### config.mk
export PLATFORM = ihp-sg13g2
export DESIGN_NAME = five_way_rr_scheduler
export DESIGN_NICKNAME = d
export VERILOG_FILES = /design/src/rtl/five_way_rr_scheduler_pkg.sv /design/src/rtl/five_way_rr_scheduler_rr_pick5.sv /design/src/rtl/five_way_rr_scheduler.sv
export SDC_FILE = /design/constraint.sdc
export NUM_CORES = 1
export LEC_CHECK = 0
export ABC_AREA = 0
export BUFFER_PORTS_ARGS = -buffer_cell sg13g2_buf_2
export CORE_MARGIN = 35
export CORE_UTILIZATION = 58
export DETAILED_ROUTE_END_ITERATION = 10
export GPL_TIMING_DRIVEN = 0
export HOLD_SLACK_MARGIN = 0.05
export PLACE_DENSITY = 0.82
export SETUP_SLACK_MARGIN = 0.02
export SLEW_MARGIN = 20
export SYNTH_ARGS = -nofsm -noshare
export SYNTH_HDL_FRONTEND = slang
export SYNTH_HIERARCHICAL = 1
export SYNTH_SLANG_ARGS = --single-unit
### constraint.sdc
create_clock -name clk -period 2.1 [get_ports clk]
set_input_delay 0.105 -clock clk [delete_from_list [all_inputs] [get_ports clk]]
set_output_delay 0.105 -clock clk [all_outputs]
set_load 0.05 [all_outputs]
### src/rtl/five_way_rr_scheduler_pkg.sv
// -----------------------------------------------------------------------------
// five_way_rr_scheduler_pkg
//   Shared definitions for the five-way round-robin scheduler:
//     NUM_REQ        requester count (fixed at 5)
//     id_t           3-bit requester index
//     state_t        scheduler FSM states IDLE / GRANT / GAP
//     LAST_ID_RESET  reset value of the round-robin pointer, chosen so the
//                    first scan after reset starts at index 0
//     id_to_onehot   index -> one-hot grant vector
// -----------------------------------------------------------------------------
package five_way_rr_scheduler_pkg;

  localparam int unsigned NUM_REQ = 5;
  localparam int unsigned ID_W    = 3;

  typedef logic [ID_W-1:0] id_t;

  typedef enum logic [1:0] {
    IDLE  = 2'd0,
    GRANT = 2'd1,
    GAP   = 2'd2
  } state_t;

  localparam id_t LAST_ID_RESET = id_t'(NUM_REQ - 1);

  function automatic logic [NUM_REQ-1:0] id_to_onehot(input id_t id);
    logic [NUM_REQ-1:0] v;
    v     = '0;
    v[id] = 1'b1;
    return v;
  endfunction

endpackage

### src/rtl/five_way_rr_scheduler_rr_pick5.sv
// -----------------------------------------------------------------------------
// rr_pick5
//   Combinational round-robin picker over five requesters. The scan visits
//   last_id+1, last_id+2, ... modulo 5, so the previous winner is examined
//   last and therefore has the lowest priority.
//
//   Ports
//     i_elig     [4:0]  eligible vector (request AND enable)
//     i_last_id  [2:0]  index of the most recent winner
//     o_found           at least one eligible requester exists
//     o_winner   [2:0]  index of the selected requester (0 when !o_found)
// -----------------------------------------------------------------------------
module rr_pick5
  import five_way_rr_scheduler_pkg::*;
(
  input  logic [4:0] i_elig,
  input  logic [2:0] i_last_id,
  output logic       o_found,
  output logic [2:0] o_winner
);

  int unsigned w_base;
  int unsigned w_sum;
  logic [2:0]  w_idx;

  always_comb begin
    o_found  = 1'b0;
    o_winner = '0;
    w_base   = {29'd0, i_last_id};
    w_sum    = 0;
    w_idx    = '0;
    for (int unsigned k = 1; k <= NUM_REQ; k++) begin
      w_sum = w_base + k;
      w_idx = 3'(w_sum % NUM_REQ);
      // First hit in scan order wins; later hits are ignored.
      if (!o_found && i_elig[w_idx]) begin
        o_found  = 1'b1;
        o_winner = w_idx;
      end
    end
  end

endmodule

### src/rtl/five_way_rr_scheduler.sv
// -----------------------------------------------------------------------------
// five_way_rr_scheduler
//   Five-requester round-robin scheduler with bounded grant tenure.
//   A grant lasts 1..MAX_HOLD cycles and is followed by exactly one gap cycle
//   with no grant. A tenure ends on owner release, owner dropping its request,
//   owner disabled by en_mask, or reaching MAX_HOLD cycles. Only the last case
//   is a forced revocation, flagged by timeout_pulse and counted in
//   timeout_cnt (saturating at 255).
//
//   Parameters
//     MAX_HOLD  maximum consecutive grant cycles per tenure (1..255)
//     NUM_REQ   requester count, fixed at 5
//
//   Ports
//     clk            clock, rising edge
//     rst_n          asynchronous active-low reset
//     req      [4:0] request levels
//     release_i[4:0] end-of-use pulses (only the owner's bit is honoured)
//     en_mask  [4:0] per-requester enable
//     gnt      [4:0] one-hot grant (registered)
//     gnt_valid      OR of gnt (registered)
//     gnt_id   [2:0] current/last owner index (registered)
//     timeout_pulse  one-cycle flag in the gap after a forced revocation
//     timeout_cnt[7:0] saturating forced-revocation count
// -----------------------------------------------------------------------------
module five_way_rr_scheduler
  import five_way_rr_scheduler_pkg::*;
#(
  parameter int unsigned MAX_HOLD = 16,
  parameter int unsigned NUM_REQ  = 5
) (
  input  logic               clk,
  input  logic               rst_n,
  input  logic [NUM_REQ-1:0] req,
  input  logic [NUM_REQ-1:0] release_i,
  input  logic [NUM_REQ-1:0] en_mask,
  output logic [NUM_REQ-1:0] gnt,
  output logic               gnt_valid,
  output logic [2:0]         gnt_id,
  output logic               timeout_pulse,
  output logic [7:0]         timeout_cnt
);

  localparam logic [7:0] HOLD_LAST = 8'(MAX_HOLD - 1);

  state_t             r_state;
  logic [NUM_REQ-1:0] r_gnt;
  logic               r_gnt_valid;
  id_t                r_gnt_id;
  id_t                r_last_id;
  logic [7:0]         r_hold_cnt;
  logic               r_timeout_pulse;
  logic [7:0]         r_timeout_cnt;

  logic [NUM_REQ-1:0] w_elig;
  logic               w_found;
  id_t                w_winner;
  logic               w_own_release;
  logic               w_own_drop;
  logic               w_own_disabled;
  logic               w_hold_limit;
  logic               w_exit;
  logic               w_timeout;

  assign w_elig = req & en_mask;

  rr_pick5 u_pick (
    .i_elig    (w_elig),
    .i_last_id (r_last_id),
    .o_found   (w_found),
    .o_winner  (w_winner)
  );

  // Masking with the one-hot grant selects the owner's bit; non-owner
  // release bits fall out naturally, and outside GRANT r_gnt is zero.
  assign w_own_release  = |(release_i & r_gnt);
  assign w_own_drop     = |(~req & r_gnt);
  assign w_own_disabled = |(~en_mask & r_gnt);
  assign w_hold_limit   = (r_hold_cnt == HOLD_LAST);
  assign w_exit         = w_own_release | w_own_drop | w_own_disabled | w_hold_limit;
  // A voluntary exit in the same cycle as the limit is not a revocation.
  assign w_timeout      = w_hold_limit & ~(w_own_release | w_own_drop | w_own_disabled);

  always_ff @(posedge clk or negedge rst_n) begin
    if (!rst_n) begin
      r_state         <= IDLE;
      r_gnt           <= '0;
      r_gnt_valid     <= 1'b0;
      r_gnt_id        <= '0;
      r_last_id       <= LAST_ID_RESET;
      r_hold_cnt      <= '0;
      r_timeout_pulse <= 1'b0;
      r_timeout_cnt   <= '0;
    end else begin
      r_timeout_pulse <= 1'b0;
      unique case (r_state)
        IDLE, GAP: begin
          if (w_found) begin
            r_state     <= GRANT;
            r_gnt       <= id_to_onehot(w_winner);
            r_gnt_valid <= 1'b1;
            r_gnt_id    <= w_winner;
            r_last_id   <= w_winner;
            r_hold_cnt  <= '0;
          end else begin
            r_state     <= IDLE;
          end
        end
        GRANT: begin
          if (w_exit) begin
            r_state     <= GAP;
            r_gnt       <= '0;
            r_gnt_valid <= 1'b0;
            if (w_timeout) begin
              r_timeout_pulse <= 1'b1;
              if (r_timeout_cnt != 8'hFF) begin
                r_timeout_cnt <= r_timeout_cnt + 8'd1;
              end
            end
          end else begin
            r_hold_cnt <= r_hold_cnt + 8'd1;
          end
        end
        default: begin
          r_state     <= IDLE;
          r_gnt       <= '0;
          r_gnt_valid <= 1'b0;
        end
      endcase
    end
  end

  assign gnt           = r_gnt;
  assign gnt_valid     = r_gnt_valid;
  assign gnt_id        = r_gnt_id;
  assign timeout_pulse = r_timeout_pulse;
  assign timeout_cnt   = r_timeout_cnt;

endmodule

==> run metrics, run 1 <==
Final period util=94.2%; post-synth cell types=34; first-pass GRT wire length=12,900 microns; Yosys top cell area share=37.0%; post-route ant nets=0; Most Crowded Layer GR=Metal2; worst-path cell chain=buf_2, buf_1, xnor2_1, a22oi_1, o21ai_1, nor3_2, and3_2, nand4_1, nand4_1, buf_1, and2_1, a22oi_1, o21ai_1; Critical-path top delay cell=dfrbpq_2; Max stage delay on crit path=230 ps; vias in the first global route=1,989; Final min period=1980 ps; Post-synth top cells=29 x dfrbpq_1, 26 x nand2_1, 23 x o21ai_1; Setup TNS=0 ps; Initial Util=62.5%; initial antenna violation count=0; floorplan core area=6130 sq um; row cnt=20; post-synthesis mux area share=7.14%; Least-Margin Pin Slew=328 ps; PwrDens=562 nW/um^2; Max Cap Viol=0; Metal4 GRT Util=0%; Hold WC Path Type=in2async; Max Clock Freq=0.506 GHz; DIE AREA=22,900 sq um; H-tree levels=3; Die X-Extent=151 microns; Max Root-Sink Buffers=2; Routed WL=8520 microns; Synth Flop Type=dfrbpq_1; Crit path depth=13; CP max FO=8; layout cell share with drive strength beyond 1=23.1%; nets=350; GRT Total Usage=4.79%; Cell Count, Final, Fillers Out=334; sequential fraction of the synthesis area=37.0%; Peak VDD IR=13.3 mV; compound-cell area share of the yosys netlist=15.4%; grt ovf=0; pre-CTS setup slack=-273 ps; final core occ=74.3%; CP delay by family, top=simple AND/OR/NAND/NOR gates; # diodes=0; status=complete, no violations; area grow syn2layout=18.7%; Slew Viols, Final=0; max-fanout violation count=0; Synth Net Count=281; Post-DP HPWL=6660 microns; synthesized flop and latch total=29; Final Hold Viols=0; clock latency at the later pin of the worst-skew pair=220 ps; global-route Metal3 utilization=7.29%; RD Place Congestion=0.500; final setup fails=0; setup slack after layout=122 ps; routing usage on Metal2=12.4%; I/O pins=35; DR WL/cell=25.5 microns; Cells after DPL=312; P_leak=125 nW; post-synthesis xor/xnor area fraction=3.03%; WS Path Type=reg2reg; drt pass-1 iters=4; CP Launch Type=flip-flop; cell accounting for the most synthesized area=dfrbpq_1; critical path arrival=2060 ps; clk slew on worst S/H paths=40 ps; via count=2,076; max_slew headroom=86.9%; most frequent cell after synthesis=dfrbpq_1; Reg2Reg Depth=13; CP Buf/Inv Count=3; CP endpoint kind=flip-flop; Synth area leaders=dfrbpq_1 37%, mux2_1 6.2%, o21ai_1 5.4%, nand2_1 4.9%, a21o_1 4.0%; largest family of logic cells by synthesized area=simple AND/OR/NAND/NOR gates; number of vias per cell=6.22; CTS root buf=buf_4; DR iter-0 viols=193; CTS Buf Count=9; worst path required time=2180 ps; Cells after Synth=264; Cell Area, Synth=3840 sq um; Setup Skew=6.17 ps; Die Ht=151 microns; Simple-Gate Fraction of Synth Area=30.8%; Design Power=2.56 mW; largest net degree at the start of global routing=9; Avg Synthesized Cell Area=14.5 sq um; Residual DRC=0; PortBufs=34; Clock Sinks=29; Synthesis Warnings=4; tap cells=0; RSZ-0062 raised after global routing=false; CTS tree=done
[repair_timing]
item | 4_1_cts | 5_1_grt
setup endpoints to repair | 18 | 16
hold buffers | 0 | 0
setup buffers | 3 | 7
pin swaps | 2 | 8
endpoints found under the hold margin | 0 | 0
gates resized for setup | 10 | 11
[layout by cell type, fill, tap and decap left out, types with 9 or more instances in the layout]
| master | count |
|---|---|
| nand2_1 | 25 |
| nor2_1 | 16 |
| and2_1 | 11 |
| mux2_1 | 13 |
| dfrbpq_1 | 28 |
| inv_1 | 18 |
| nand3_1 | 9 |
| buf_2 | 41 |
| o21ai_1 | 23 |
| nor3_1 | 9 |
| a22oi_1 | 14 |
| buf_4 | 17 |
| buf_1 | 21 |
| a21o_1 | 12 |
[per-stage QoR]
step | hold WS (ps) | instance area [sq um]
floorplan | 202 | 3840
global placement | 278 | 4140
detailed placement | 283 | 4250
CTS | 181 | 4450
global route | 174 | 4550
finish | 187 | 4550
[layer usage]
| layer | vias up | wire length (microns) |
|---|---|---|
| Metal3 | 74 | 3390 |
| Metal4 | 2 | 399 |
| Metal2 | 911 | 4710 |
| Metal1 | 1089 | - |
| Metal5 | - | 16 |
[state kept, by name, summed over array words and instances, names as in the netlist]
register and flops:
gnt 5, gnt_id 3, gnt_valid 1, r_hold_cnt 8, r_last_id 1, r_state 2, timeout_cnt 8, timeout_pulse 1
[worst register-to-register path, delay by kind of cell, from the launching register on]
kind	cells	stage delay (ps)
AOI/OAI and AO/OA	4	430
xor gates and xnor gates	1	130
buffers and inverters	3	370
DFF	1	230
and+or+nand+nor	5	660
[final cells by class]
| cell class | count | area, sq um |
|---|---|---|
| multi-input cells | 203 | 2190 |
| fillers | 287 | 1580 |
| flip-flops and latches | 29 | 1420 |
| repair buffers | 58 | 530 |
| plain buffers | 14 | 158 |
| clock buffers | 9 | 131 |
| inverters | 18 | 103 |
| clock inverters | 3 | 16.3 |
[worst paths after layout]
| check | startpoint | to | slack, ps |
|---|---|---|---|
| worst max register to register | gnt_id[0] | gnt[3] | 120 |
| max in group asynchronous | rst_n | timeout_cnt[3] | 1450 |
| worst min register to register | timeout_cnt[5] | timeout_cnt[5] | 290 |
| worst max-delay path | gnt_id[0] | gnt[3] | 120 |
| worst min-delay path | rst_n | r_hold_cnt[4] | 190 |
| min in group clk | timeout_cnt[5] | timeout_cnt[5] | 290 |
[cell families after synthesis]
family	after synthesis
mux	14
buf+inv	32
xor+xnor	8
simple gates	124
flops	29
compound gates	57
[power by group]
part	switching (mW)	internal [mW]
Combinational	0.738	0.571
Clock	0.132	0.161
Sequential	0.0632	0.892
Note: power is estimated with default switching activity, not from simulation.
==> inputs of run 2 (changes only) <==
- CORE_UTILIZATION: 58 -> 50
- PLACE_DENSITY: 0.82 -> 0.72
==> run 2 against run 1 <==
Die area rose by 8.5%. Combinational power decreased by 3%. Largest cell class unchanged. Highest routed layer is now Metal4. Largest power group unchanged. Critical path type unchanged. Cell count unchanged. Clock power is 2% higher.
==> run metrics, run 2 (same netlist as run 1, synthesis figures left out) <==
critical path arrival=2120 ps; Top cell by count, worst path=a21o_1; Clock Sinks=29; Max stage delay on crit path=180 ps; layout cell share with drive strength beyond 1=23.1%; Final period util=95.9%; status=complete, no violations; Post-DP HPWL=6560 microns; # diodes=0; Least-Margin Pin Slew=306 ps; Final min period=2010 ps; worst path required time=2210 ps; CP Launch Type=flip-flop; nets=350; Max Root-Sink Buffers=2; drt pass-1 iters=4; Residual DRC=0; Cell Count, Final, Fillers Out=334; DIE AREA=24,800 sq um; CP endpoint kind=flip-flop; clock latency at the later pin of the worst-skew pair=220 ps; final setup fails=0; vias in the first global route=2,057; CTS tree=done; Routed WL=8340 microns; Post-CTS Hold Buffers=0; grt ovf=0; Peak VDD IR=8.74 mV; CTS Buf Count=9; DR WL/cell=25.0 microns; first-pass GRT wire length=12,700 microns; number of vias per cell=6.25; Initial Util=52.8%; FF+latch area=1420 sq um; initial antenna violation count=0; PwrDens=555 nW/um^2; internal power=1.60 mW; clk slew on worst S/H paths=40 ps; Setup Skew=3.88 ps; WS Path Type=reg2reg; area grow syn2layout=18.5%; fin area=4550 sq um; row cnt=22; H-tree levels=3; most common cell after layout, fill and taps aside=buf_2; clock share of power=11.8%; P_leak=190 nW; Critical-path top delay cell=dfrbpq_1; sw power=0.920 mW; CP delay by family, top=buffers and inverters; setup slack after layout=85.8 ps; Slew Viols, Final=0; max_slew headroom=87.8%; area of the multi-input gates=2190 sq um; CP max FO=8; largest net degree at the start of global routing=9; sw frac=36.5%; Die X-Extent=158 microns; via count=2,086; FILL cells=409; DR iter-0 viols=146; Area after DPL=4250 sq um; combinational fraction of design power=50.3%; post-route ant nets=0; PortBufs=34; GRT Total Usage=4.57%; pre-CTS setup slack=-163 ps; Die Ht=158 microns; CTS root buf=buf_4; Max Cap Viol=0; highest-count cells in the layout ignoring fill and taps=44 x buf_2, 28 x dfrbpq_1, 26 x nand2_1; sequential power share=37.9%; I/O pins=35; Cells after DPL=312; max-fanout violation count=0; Hold WC Path Type=in2async; Final Hold Viols=0; worst-path cell chain=inv_2, buf_4, buf_4, buf_2, buf_4, nor2_1, a21o_1, nor2_2, o21ai_1, buf_1, a21o_1, a21o_1, nand4_1, buf_2, nor2_2, nand3b_1, a21oi_1, a21o_1; CP Buf/Inv Count=7; Max Clock Freq=0.496 GHz; floorplan core area=7260 sq um; tap cells=0; RD Place Congestion=0.475
==> run 2: power by group through the flow <==
stage               Combinational [mW]  Sequential, mW  Clock [mW]
CTS                               1.20           0.951       0.306
global placement                  1.11           0.959           0
finish                            1.27           0.956       0.298
floorplan                        0.807            1.01           0
detailed placement                1.15           0.960           0
global route                      1.37           0.967       0.329
==> run 2: final timing paths <==
path,from,endpoint,slack (ps),cells after the start
max reg2reg,r_last_id[2],gnt[4],90,18
min in group clk,timeout_cnt[3],timeout_cnt[3],300,1
max,r_last_id[2],gnt[4],90,18
min reg2reg,timeout_cnt[3],timeout_cnt[3],300,1
max in group asynchronous,rst_n,gnt[0],1390,4
min,rst_n,timeout_cnt[1],170,2
==> run 2: cell type report <==
class | instances | share of cell area [%]
Buffer | 14 | 3.67
Clock buffer | 9 | 2.87
Clock inverter | 3 | 0.359
Inverter | 18 | 2.23
Multi-Input combinational cell | 203 | 48.2
Sequential cell | 29 | 31.3
Timing Repair Buffer | 58 | 11.4
==> run 2: metrics by stage <==
stage	setup TNS, ps	util (%)	power (mW)	hold WS, ps
floorplan	0	-	1.82	202
global placement	0	57.0	2.06	277
detailed placement	-615	58.4	2.11	292
CTS	0	61.3	2.45	169
global route	-81.3	62.6	2.67	168
finish	0	62.6	2.52	168
==> run 2: worst reg2reg max path, delay by kind of cell (launching register included) <==
family	cells	stage delay [ps]
AO/OA/AOI/OAI	6	640
buffers and inverters	7	640
flip-flops	1	180
AND/OR/NAND/NOR	5	410
==> run 2: repair_timing <==
action / CTS / global route
resized for setup: 7 / 14
gates cloned: 0 / 0
pin swaps: 4 / 8
setup buffers: 4 / 6
setup endpoints to repair: 16 / 16
==> run 2: per-layer routing <==
layer,wire length [microns],vias up,GRT usage [%]
Metal5,0,-,0
Metal4,330,0,0
Metal3,3240,63,6.51
Metal2,4770,938,12.4
Metal1,-,1085,-
==> inputs of run 3 (changes only) <==
- SYNTH_HIERARCHICAL: 1 -> not set
==> run 3 against run 2 <==
Maximum frequency increased by 0.13%. Utilization shrank 0.76 points. Die area up 0.47%. Sequential power rose by 3.0%. Routed wire length grew 12%. Synthesized cell count grew 2.3%. Highest routed layer unchanged.
==> run metrics, run 3 <==
status=complete, no violations; RSZ-0062 raised after global routing=false; largest family of logic cells by synthesized area=simple AND/OR/NAND/NOR gates; largest net degree at the start of global routing=9; DIE AREA=24,900 sq um; critical path arrival=2090 ps; Hold WC Path Type=in2reg; # diodes=0; CTS tree=done; sequential fraction of the synthesis area=36.7%; most common cell after layout, fill and taps aside=buf_2; first-pass GRT wire length=14,300 microns; Max Clock Freq=0.497 GHz; initial antenna violation count=0; PortBufs=34; worst path required time=2180 ps; Die X-Extent=158 microns; WS Path Type=reg2reg; post-synthesis mux area share=3.80%; post-route ant nets=0; Synth Net Count=287; CTS Buf Count=9; most frequent cell after synthesis=dfrbpq_1; Cells after DPL=318; Max Cap Viol=0; post-synth cell types=30; Critical-path top delay cell=dfrbpq_1; FF+latch area=1420 sq um; area grow syn2layout=16.7%; Yosys top cell area share=36.7%; Clock Sinks=29; Simple-Gate Fraction of Synth Area=32.5%; cell accounting for the most synthesized area=dfrbpq_1; Setup Skew=5.93 ps; row cnt=22; grt ovf=0; area of the multi-input gates=2280 sq um; layout cell share with drive strength beyond 1=16.2%; I/O pins=35; Residual DRC=0; DR WL/cell=27.5 microns; CP Buf/Inv Count=7; compound-cell area share of the yosys netlist=17.2%; drt pass-1 iters=4; vias in the first global route=2,261; Setup TNS=0 ps; Avg Synthesized Cell Area=14.3 sq um; synthesized flop and latch total=29; fin area=4520 sq um; highest-count cells in the layout ignoring fill and taps=40 x buf_2, 29 x dfrbpq_1, 27 x buf_1; GRT Total Usage=5.13%; FILL cells=407; Synth Flop Type=dfrbpq_1; CP max FO=8; max_slew headroom=86.4%; Max stage delay on crit path=270 ps; max-fanout violation count=0; Synth area leaders=dfrbpq_1 37%, o21ai_1 5.4%, nand3_1 5.2%, nand2_1 4.9%, nor2_1 4.1%; Peak VDD IR=4.26 mV; clk slew on worst S/H paths=40 ps; Post-CTS Hold Buffers=0; Final min period=2010 ps; CTS root buf=buf_4; CP delay by family, top=buffers and inverters; Cell Count, Final, Fillers Out=340; Area after DPL=4280 sq um; Final Hold Viols=0; post-synthesis xor/xnor area fraction=5.25%; CP endpoint kind=flip-flop; Post-DP HPWL=7310 microns; CP Launch Type=flip-flop; H-tree levels=3; Max Root-Sink Buffers=2; worst-path cell chain=buf_8, buf_1, buf_1, buf_2, o21ai_1, a221oi_1, buf_2, nand4_1, nor2b_1, buf_2, buf_1, o21ai_1; Synthesis Warnings=1; Die Ht=158 microns; nets=356; floorplan core area=7300 sq um; PwrDens=631 nW/um^2; Initial Util=53.0%; Post-synth top cells=29 x dfrbpq_1, 26 x nand2_1, 23 x o21ai_1; hold slack=170 ps; Least-Margin Pin Slew=341 ps; Cells after Synth=270; RD Place Congestion=0.496; via count=2,263; final setup fails=0; tap cells=0; clock latency at the later pin of the worst-skew pair=220 ps; Slew Viols, Final=0; number of vias per cell=6.66; DR iter-0 viols=194; Final period util=95.8%; Routed WL=9340 microns; P_leak=195 nW; Cell Area, Synth=3870 sq um
==> run 3: cell count changes in the layout (fill, tap and decap cells not counted), sizes merged, moves of 4 or more <==
cell    delta
a221oi     +6
nand3     +13
nand4      +8
a22oi      -8
a21oi      +8
nor3       -5
inv       -11
mux2       -7
nor2b      -4
nor2       +4
xnor2      +5
==> run 3: worst paths after layout <==
kind,from,to,slack [ps],depth (start not counted)
setup / recovery,r_last_id[2],gnt_id[1],90,12
hold / removal,release_i[4],timeout_pulse,170,4
setup reg to reg,r_last_id[2],gnt_id[1],90,12
hold reg to reg,timeout_cnt[4],timeout_cnt[4],300,1
max in group asynchronous,rst_n,timeout_cnt[4],1480,3
min in group asynchronous,rst_n,r_state[1],270,2
==> run 3: timing repair <==
action	in CTS	in global routing
gates resized for setup	1	4
endpoints found under the setup margin	17	18
setup buffers	8	2
pin swaps	5	3
==> run 3: layout make-up <==
class | instances | area share (%)
flip-flops and latches | 29 | 31.5
multi-input cells | 221 | 50.4
plain buffers | 13 | 3.05
clock inverters | 3 | 0.362
inverters | 7 | 0.844
repair buffers | 58 | 11.0
clock buffers | 9 | 2.89
==> run 3: power breakdown <==
part	switching [mW]	internal (mW)	total (mW)
clock network	0.131	0.160	0.291
registers	0.0624	0.923	0.985
logic	0.950	0.623	1.57
total	1.14	1.71	2.85
==> run 3: logic make-up (layout without fill, tap and decap cells) <==
kind of cell / Yosys count / in the layout
simple gates: 137 / 137
compound gates: 63 / 63
flops: 29 / 29
buf+inv: 20 / 90
xor+xnor: 14 / 14
mux: 7 / 7
==> run 3: layer usage <==
metal / track usage, % / up-vias / routed length (microns)
Metal1: - / 1141 / -
Metal5: 0 / - / 0
Metal2: 12.7 / 1024 / 4640
Metal3: 8.21 / 98 / 4090
Metal4: 0.0724 / 0 / 599
==> run 3: worst register-to-register path, stage by stage (launching register included) <==
cell	delay (ps)
dfrbpq_1	270
buf_8	120
buf_1	160
buf_1	140
buf_2	130
o21ai_1	130
a221oi_1	170
buf_2	130
nand4_1	160
nor2b_1	120
buf_2	90
buf_1	150
o21ai_1	120
==> run 3: per-stage QoR <==
step / total power, mW / setup slack [ps] / utilization [%]
finish: 2.85 / 88.4 / 61.8
global route: 3.01 / 13.7 / 61.8
CTS: 2.78 / 58.3 / 61.4
detailed placement: 2.42 / -126 / 58.6
global placement: 2.37 / 142 / 57.2
floorplan: 2.04 / 501 / -
